## config.mk

```make
export PLATFORM = ihp-sg13g2
export DESIGN_NAME = psa_16bit
export DESIGN_NICKNAME = d
export VERILOG_FILES = /design/src/rtl/psa_pkg.sv /design/src/rtl/cla_4bit.sv /design/src/rtl/psa_16bit.sv
export SDC_FILE = /design/constraint.sdc
export NUM_CORES = 1
export LEC_CHECK = 0
export BUFFER_PORTS_ARGS = -buffer_cell sg13g2_buf_2
export CAP_MARGIN = 20
export CORE_MARGIN = 20
export CORE_UTILIZATION = 60
export DETAILED_ROUTE_END_ITERATION = 12
export PLACE_DENSITY = 0.94
export RECOVER_POWER = 50
export SLEW_MARGIN = 40
export SYNTH_ARGS = -nofsm -noshare
export SYNTH_HDL_FRONTEND = slang
export SYNTH_SLANG_ARGS = --single-unit
```

## constraint.sdc

```tcl
create_clock -name i_clk -period 3.2 [get_ports i_clk]
set_input_delay 0.48 -clock i_clk [delete_from_list [all_inputs] [get_ports i_clk]]
set_output_delay 0.48 -clock i_clk [all_outputs]
set_load 0.03 [all_outputs]
```

## src/rtl/psa_pkg.sv

```systemverilog
// rtl/psa_pkg.sv - shared constants and saturation helper for psa_16bit
package psa_pkg;

    localparam int WIDTH = 16;
    localparam int NIB   = 4;
    localparam int NUM_NIBS = WIDTH / NIB;

    localparam logic [NIB-1:0] SAT_POS_NIB = 4'h7;
    localparam logic [NIB-1:0] SAT_NEG_NIB = 4'h8;

    // Clamp value for an overflowing nibble; the operand sign gives the direction.
    function automatic logic [NIB-1:0] sat_nib(input logic operand_sign);
        return operand_sign ? SAT_NEG_NIB : SAT_POS_NIB;
    endfunction

endpackage

```

## src/rtl/cla_4bit.sv

```systemverilog
// rtl/cla_4bit.sv - 4-bit carry-lookahead adder slice with signed overflow and group P/G
module cla_4bit (
    input  logic [3:0] a,
    input  logic [3:0] b,
    input  logic       cin,
    output logic [3:0] s,
    output logic       cout,
    output logic       ovf,
    output logic       p_g,
    output logic       g_g
);

    logic [3:0] w_p;
    logic [3:0] w_g;
    logic [4:0] w_c;

    assign w_p = a ^ b;
    assign w_g = a & b;

    assign w_c[0] = cin;
    assign w_c[1] = w_g[0] | (w_p[0] & cin);
    assign w_c[2] = w_g[1] | (w_p[1] & w_g[0]) | (w_p[1] & w_p[0] & cin);
    assign w_c[3] = w_g[2] | (w_p[2] & w_g[1]) | (w_p[2] & w_p[1] & w_g[0])
                  | (w_p[2] & w_p[1] & w_p[0] & cin);

    assign p_g = &w_p;
    assign g_g = w_g[3] | (w_p[3] & w_g[2]) | (w_p[3] & w_p[2] & w_g[1])
               | (w_p[3] & w_p[2] & w_p[1] & w_g[0]);

    assign w_c[4] = g_g | (p_g & cin);
    assign cout   = w_c[4];
    assign s      = w_p ^ w_c[3:0];

    // Operands agree in sign but the result does not.
    assign ovf = (a[3] == b[3]) && (s[3] != a[3]);

endmodule

```

## src/rtl/psa_16bit.sv

```systemverilog
// rtl/psa_16bit.sv - registered 16-bit add/sub with parallel 4x4-bit saturating mode
module psa_16bit
    import psa_pkg::*;
(
    input  logic              i_clk,
    input  logic              i_rst,
    input  logic [WIDTH-1:0]  A,
    input  logic [WIDTH-1:0]  B,
    input  logic              Sub,
    input  logic              pad,
    output logic [WIDTH-1:0]  Sum,
    output logic              Ovfl
);

    logic [WIDTH-1:0]    w_b_eff;
    logic [WIDTH-1:0]    w_raw;
    logic [WIDTH-1:0]    w_sum;
    logic [NUM_NIBS-1:0] w_cin;
    logic [NUM_NIBS-1:0] w_cout;
    logic [NUM_NIBS-1:0] w_ovf;
    logic [NUM_NIBS-1:0] w_pg;
    logic [NUM_NIBS-1:0] w_gg;
    logic                w_ovfl;
    logic                w_unused_cout;

    logic [WIDTH-1:0]    r_sum;
    logic                r_ovfl;

    assign w_b_eff = Sub ? ~B : B;

    // Block-level lookahead chain; sub-word mode isolates each nibble at the subtract carry-in.
    assign w_cin[0] = Sub;
    genvar gi;
    generate
        for (gi = 1; gi < NUM_NIBS; gi++) begin : g_carry
            assign w_cin[gi] = pad ? Sub : (w_gg[gi-1] | (w_pg[gi-1] & w_cin[gi-1]));
        end

        for (gi = 0; gi < NUM_NIBS; gi++) begin : g_nib
            cla_4bit u_cla (
                .a    (A[gi*NIB +: NIB]),
                .b    (w_b_eff[gi*NIB +: NIB]),
                .cin  (w_cin[gi]),
                .s    (w_raw[gi*NIB +: NIB]),
                .cout (w_cout[gi]),
                .ovf  (w_ovf[gi]),
                .p_g  (w_pg[gi]),
                .g_g  (w_gg[gi])
            );

            assign w_sum[gi*NIB +: NIB] = (pad && w_ovf[gi]) ? sat_nib(A[gi*NIB + NIB - 1])
                                                             : w_raw[gi*NIB +: NIB];
        end
    endgenerate

    assign w_unused_cout = ^w_cout;

    // In 16-bit mode only the top slice's sign rule applies.
    assign w_ovfl = pad ? (|w_ovf) : w_ovf[NUM_NIBS-1];

    always_ff @(posedge i_clk) begin
        if (i_rst) begin
            r_sum  <= '0;
            r_ovfl <= 1'b0;
        end else begin
            r_sum  <= w_sum;
            r_ovfl <= w_ovfl;
        end
    end

    assign Sum  = r_sum;
    assign Ovfl = r_ovfl;

endmodule

```

==> results.sh, run 1 <==
export IMPL_worst_pin_slew_ps=289
export IMPL_core_sq_um=7760
export IMPL_ctsHoldBuffers=0
export IMPL_ys_ff_latch=17
export IMPL_slew_violations=0
export IMPL_clk_pin_slew_ps=40
export IMPL_grt_util_metal3_pct=12.0
export IMPL_grt_pass1_wl_microns=16800
export IMPL_die_y_microns=130
export IMPL_syn_area_sq_um=4830
export IMPL_crit_fanout=8
export IMPL_rsz0062_at_grt="no"
export IMPL_taps=0
export IMPL_grt_max_degree=9
export IMPL_htree_levels=2
export IMPL_min_from="A[15]"
export IMPL_finalSetupViolations=0
export IMPL_num_rows=23
export IMPL_gr_total_overflow=0
export IMPL_status="finished, final reports clean"
export IMPL_max_cap_viol_count=0
export IMPL_cts_setup_buffers=0
export IMPL_ir_worst_vdd_mv=1.79
export IMPL_fin_crit_ps=2860
export IMPL_dieWidth_microns=130
export IMPL_grt_use_total_pct=8.26
export IMPL_final_antenna_net_count=0
export IMPL_n_antenna_cell=0
export IMPL_layout_drive_gt1_share_pct=9.98
export IMPL_hold_path_depth=3
export IMPL_grt_use_metal2_pct=22.4
export IMPL_grt_pass1_vias=2909
export IMPL_synthCells=420
export IMPL_yosysWarnings=1
export IMPL_area_growth_pct=9.91
export IMPL_num_fill_cells=422
export IMPL_period_share_pct=89.3
export IMPL_port_buffers=52
export IMPL_power_density_nw_per_um2=145
export IMPL_grt_metal4_usage_pct=0.0831
export IMPL_dp_hpwl_microns=8480
export IMPL_postRouteWirelength_microns=10200
export IMPL_wl_metal3_microns=4130
export IMPL_top_usage_layer="Metal2"
export IMPL_dr_pass1_iters=4
export IMPL_wl_metal2_microns=5460
export IMPL_min_path_type="in -> reg"
export IMPL_antenna_found_initial=0
export IMPL_start_util_pct=62.3
export IMPL_p_leak_uw=0.178
export IMPL_clockBufferDepth=2
export IMPL_dieArea_sq_um=16800
export IMPL_io_pins=53
export IMPL_num_vias=3011
export IMPL_ys_types=37
export IMPL_timing_slew_headroom_pct=88.5
export IMPL_drt_iter0_markers=232
export IMPL_syn_avg_cell_area_sq_um=11.5
export IMPL_crit_start="Sub"
export IMPL_gp_congestion=0.523
export IMPL_post_cts_resize_count=0
export IMPL_seq_area_frac_synth_pct=17.2
export IMPL_path_class="in -> reg"
export IMPL_crit_arrival_ps=2920
export IMPL_vias_per_cell=6.13
export IMPL_multi_input_comb_area_sq_um=3460
export IMPL_drc=0
export IMPL_drv_fanout=0
export IMPL_startpoint_type="primary input"
export IMPL_cts_tree="built"
export IMPL_nets=526
export IMPL_min_to="Sum[14]"
export IMPL_finalPower_uw=770
export IMPL_metal4_length_microns=565
export IMPL_area_sequential_sq_um=833
export IMPL_final_setup_tns_ps=0
export IMPL_max_freq_mhz=350
export IMPL_hold_violations=0
export IMPL_clock_sinks=17
export IMPL_drt_wirelength_per_cell_microns=20.7
export IMPL_worstPathRequired_ps=3260
export IMPL_end_kind="flip-flop"
export IMPL_root_buffer="buf_4"
export IMPL_numCtsBuffers=5
-- report_power, final --
part / switching, uW / internal, uW / total, uW
registers: 3.71 / 326 / 330
logic: 200 / 125 / 325
clock network: 54.0 / 60.2 / 114
-- cell usage in the layout, fill, tap and decap left out, types with 8 or more instances in the layout --
| cell type | synthesis | final |
|---|---|---|
| nor3_1 | 20 | 20 |
| nand2_1 | 41 | 41 |
| o21ai_1 | 36 | 36 |
| nand2b_1 | 14 | 14 |
| mux2_1 | 9 | 9 |
| inv_1 | 22 | 25 |
| or2_1 | 8 | 8 |
| nand3_1 | 14 | 14 |
| a21oi_1 | 42 | 42 |
| a221oi_1 | 9 | 9 |
| dfrbpq_1 | 17 | 17 |
| and2_1 | 9 | 9 |
| buf_1 | 18 | 46 |
| a22oi_1 | 14 | 14 |
| nor2_1 | 44 | 44 |
| tiehi | 1 | 17 |
| a21o_1 | 14 | 14 |
| xnor2_1 | 22 | 22 |
| buf_2 | 8 | 35 |
| xor2_1 | 11 | 11 |
-- flip-flops by register name, summed over array words and instances, names as in the netlist --
register and flops:
Sum 16, Ovfl 1
-- synth_stat cells --
| master | n | area [sq um] |
|---|---|---|
| dfrbpq_1 | 17 | 833 |
| nand3_1 | 14 | 127 |
| a221oi_1 | 9 | 131 |
| nand3b_1 | 2 | 25.4 |
| inv_1 | 22 | 120 |
| a21o_1 | 14 | 178 |
| or2_1 | 8 | 72.6 |
| nand2b_1 | 14 | 127 |
| nand4_1 | 6 | 65.3 |
| nor4_1 | 4 | 43.5 |
| buf_16 | 1 | 45.4 |
| and3_1 | 3 | 38.1 |
| tiehi | 1 | 7.26 |
| nor3_1 | 20 | 181 |
| nor2b_1 | 6 | 54.4 |
| nor4_2 | 2 | 43.5 |
| a21oi_1 | 42 | 381 |
| buf_8 | 3 | 70.8 |
| a21oi_2 | 2 | 29.0 |
| buf_4 | 4 | 58.1 |
| nor2b_2 | 1 | 12.7 |
| inv_8 | 1 | 18.1 |
| inv_2 | 2 | 14.5 |
| nand2_1 | 41 | 298 |
| and2_2 | 1 | 10.9 |
| buf_1 | 18 | 131 |
| nor2_1 | 44 | 319 |
| buf_2 | 8 | 72.6 |
| xor2_1 | 11 | 160 |
| or3_1 | 4 | 50.8 |
| a22oi_1 | 14 | 152 |
| mux2_1 | 9 | 163 |
| o21ai_1 | 36 | 327 |
| and2_1 | 9 | 81.6 |
| xnor2_1 | 22 | 319 |
| and4_1 | 3 | 43.5 |
| or4_1 | 2 | 29.0 |
-- logic make-up after synthesis --
logic type | synth area share, %
xor gates and xnor gates | 9.91
AOI/OAI and AO/OA | 24.8
and+or+nand+nor | 33.6
other | 0.150
muxes | 3.38
buffers and inverters | 11.0
DFF | 17.2
-- through the flow --
step | std cells | util, % | hold slack [ps] | cell area (sq um) | setup slack (ps)
2_1_floorplan | 436 | - | 638 | 4950 | 596
3_3_place_gp | 483 | 67.7 | 736 | 5250 | 310
3_5_place_dp | 483 | 67.7 | 736 | 5250 | 197
4_1_cts | 491 | 68.8 | 544 | 5340 | 386
5_1_grt | 491 | 68.4 | 544 | 5310 | 112
6_report | 491 | 68.4 | 551 | 5310 | 341
-- critical path: stages --
cell and delay [ps]:
buf_2 130, buf_1 190, buf_1 180, buf_1 130, xor2_1 160, and3_1 160
o21ai_1 70, and2_2 130, a21o_1 170, a221oi_1 290, a21oi_1 120, o21ai_1 270
nand4_1 240, a21o_1 160, a21oi_2 50
-- layer usage --
metal / vias up / part of all wire (%)
Metal1: 1581 / -
Metal3: 117 / 41
Metal2: 1313 / 54
Metal4: 0 / 5.6
Metal5: - / 0
-- worst max path at each step --
stage               to  slack, ps
6_report       Sum[14]        340
5_1_grt        Sum[14]        110
4_1_cts        Sum[14]        390
3_5_place_dp   Sum[14]        200
3_3_place_gp   Sum[14]        310
2_1_floorplan  Sum[14]        600
-- final cells by class --
type,count,area share [%]
clock inverters,3,0.307
flip-flops and latches,17,15.7
clock buffers,5,1.37
tie cells,17,2.32
inverters,25,2.87
multi-input cells,343,65.2
repair buffers,81,12.3
Power figures use the tool's default switching activity.
==> run 2, diff against run 1 <==
--- a/config.mk
+++ b/config.mk
@@ -5,12 +5,13 @@
 export SDC_FILE = /design/constraint.sdc
 export NUM_CORES = 1
 export LEC_CHECK = 0
+export ABC_AREA = 1
 export BUFFER_PORTS_ARGS = -buffer_cell sg13g2_buf_2
 export CAP_MARGIN = 20
 export CORE_MARGIN = 20
-export CORE_UTILIZATION = 60
+export CORE_UTILIZATION = 52
 export DETAILED_ROUTE_END_ITERATION = 12
-export PLACE_DENSITY = 0.94
+export PLACE_DENSITY = 0.91
 export RECOVER_POWER = 50
 export SLEW_MARGIN = 40
 export SYNTH_ARGS = -nofsm -noshare
==> run 2 against run 1 <==
Utilization rose by 1.6 points; synthesized cell count fell by 55%; clock power fell by 26%; sequential share of layout area rose by 11 points; area after synthesis fell by 48%; worst hold slack got worse by 130 ps; sequential power barely moved; non-clock buffer count fell by 24; clock-buffer cell count did not move; critical path depth rose by 21; sequential cell count did not move; critical path type unchanged.
==> results.sh, run 2 <==
export IMPL_status="finished, final reports clean"
export IMPL_hold_path_depth=2
export IMPL_dieArea_sq_um=12000
export IMPL_dr_pass1_iters=4
export IMPL_seq_area_frac_synth_pct=33.3
export IMPL_startpoint_type="primary input"
export IMPL_drt_wirelength_per_cell_microns=18.3
export IMPL_grt_pass1_vias=1281
export IMPL_drc=0
export IMPL_antenna_found_initial=0
export IMPL_ys_types=21
export IMPL_timing_slew_headroom_pct=90.9
export IMPL_power_density_nw_per_um2=200
export IMPL_ys_flop_type="dfrbpq_1"
export IMPL_grt_pass1_wl_microns=7820
export IMPL_end_kind="flip-flop"
export IMPL_io_pins=53
export IMPL_cts_tree="built"
export IMPL_drv_fanout=0
export IMPL_final_area_sq_um=3110
export IMPL_layout_drive_gt1_share_pct=24.3
export IMPL_final_antenna_net_count=0
export IMPL_slew_violations=0
export IMPL_worstPathRequired_ps=3260
export IMPL_clock_sinks=17
export IMPL_largest_reg_flops=16
export IMPL_worst_hold_slack_ps=418
export IMPL_yosysWarnings=1
export IMPL_cts_setup_buffers=0
export IMPL_clockBufferDepth=2
export IMPL_final_cell_mix="buf_2 (40), nand2_1 (34), xor2_1 (28), inv_1 (23), nand2_2 (23)"
export IMPL_dp_hpwl_microns=4260
export IMPL_area_growth_pct=24.4
export IMPL_core_sq_um=4440
export IMPL_ctsHoldBuffers=0
export IMPL_place_detailed_instances=260
export IMPL_yosys_area_top_type_share_pct=33.3
export IMPL_synth_most_common_cell="nand2_1"
export IMPL_gp_congestion=0.527
export IMPL_drt_iter0_markers=97
export IMPL_ys_top_cells_by_count="nand2_1 (34), xor2_1 (28), nand2_2 (23)"
export IMPL_synthCells=191
export IMPL_ir_worst_vdd_mv=2.86
export IMPL_max_freq_mhz=350
export IMPL_max_cap_viol_count=0
export IMPL_htree_levels=2
export IMPL_grt_max_degree=9
export IMPL_grt_use_total_pct=5.86
export IMPL_crit_top_cell="nand2_2"
export IMPL_hold_violations=0
export IMPL_syn_avg_cell_area_sq_um=13.1
export IMPL_final_common_cell="buf_2"
export IMPL_root_buffer="buf_2"
export IMPL_vias_per_cell=4.69
export IMPL_placed_cell_area_sq_um=3080
export IMPL_p_leak_uw=0.0930
export IMPL_n_antenna_cell=0
export IMPL_nets=303
export IMPL_numCtsBuffers=5
export IMPL_path_class="in -> reg"
export IMPL_start_util_pct=56.3
export IMPL_taps=0
export IMPL_slowest_delay_ps=180
export IMPL_post_cts_resize_count=0
export IMPL_clk_pin_slew_ps=60
export IMPL_finalSetupViolations=0
export IMPL_dieWidth_microns=109
export IMPL_synth_area_top_cells="dfrbpq_1 (33%), xor2_1 (16%), nand2_2 (10%)"
export IMPL_crit_fanout=8
export IMPL_crit_path_top_delay_cell="buf_1"
export IMPL_num_fill_cells=274
export IMPL_port_buffers=52
export IMPL_synth_top_cell_by_area="dfrbpq_1"
export IMPL_die_y_microns=109
export IMPL_period_share_pct=89.3
export IMPL_final_setup_tns_ps=0
export IMPL_crit_arrival_ps=2920
export IMPL_finalPower_uw=622
export IMPL_gr_total_overflow=0
export IMPL_min_path_type="in -> reg"
export IMPL_worst_pin_slew_ps=229
export IMPL_num_vias=1256
export IMPL_syn_area_sq_um=2500
export IMPL_rsz0062_at_grt="no"
export IMPL_postRouteWirelength_microns=4900
export IMPL_instances_no_fill=268
export IMPL_fin_crit_ps=2860
export IMPL_num_rows=17
export IMPL_ys_ff_latch=17
-- run 2: area by class of cell --
type,instances,area (sq um),area share [%]
repair buffers,57,477,15.3
inverters,21,116,3.73
clock buffers,5,45.4,1.46
multi-input cells,148,1500,48.2
clock inverters,3,16.3,0.525
tie cells,17,123,3.97
flip-flops and latches,17,833,26.8
-- run 2: worst max-delay path, delay by kind of cell --
family,cells,cell delay [ps]
buffers and inverters,3,360
AOI/OAI and AO/OA,1,70
xor gates and xnor gates,1,160
and+or+nand+nor,31,1840
-- run 2: path summary, 6_finish.rpt --
kind,from,slack [ps],end
min,i_rst,420,Sum[12]
max,Sub,340,Sum[14]
-- run 2: power breakdown --
| part | total, uW | switching, uW | internal [uW] |
|---|---|---|---|
| clock | 83.9 | 50.0 | 33.9 |
| combinational | 206 | 127 | 78.9 |
| sequential | 333 | 4.53 | 328 |
| total | 622 | 181 | 441 |
-- run 2: per-layer routing --
layer   routed length (microns)  track usage (%)  up-vias
Metal1                        -                -      743
Metal2                     3000             16.1      484
Metal3                     1770             8.10       29
Metal4                      134            0.318        0
Metal5                        0                0        -
-- run 2: logic make-up after synthesis --
logic type,synth area share (%)
simple gates,32.8
xor+xnor,19.7
buf+inv,6.45
compound gates,7.47
flops,33.3
other cells,0.290
-- run 2: per-stage QoR --
stage	worst slack (ps)	utilization [%]
after global routing	65.0	70.1
after CTS	350	70.8
after global placement	285	69.4
after detailed placement	179	69.4
final	341	70.1
after floorplan	650	-
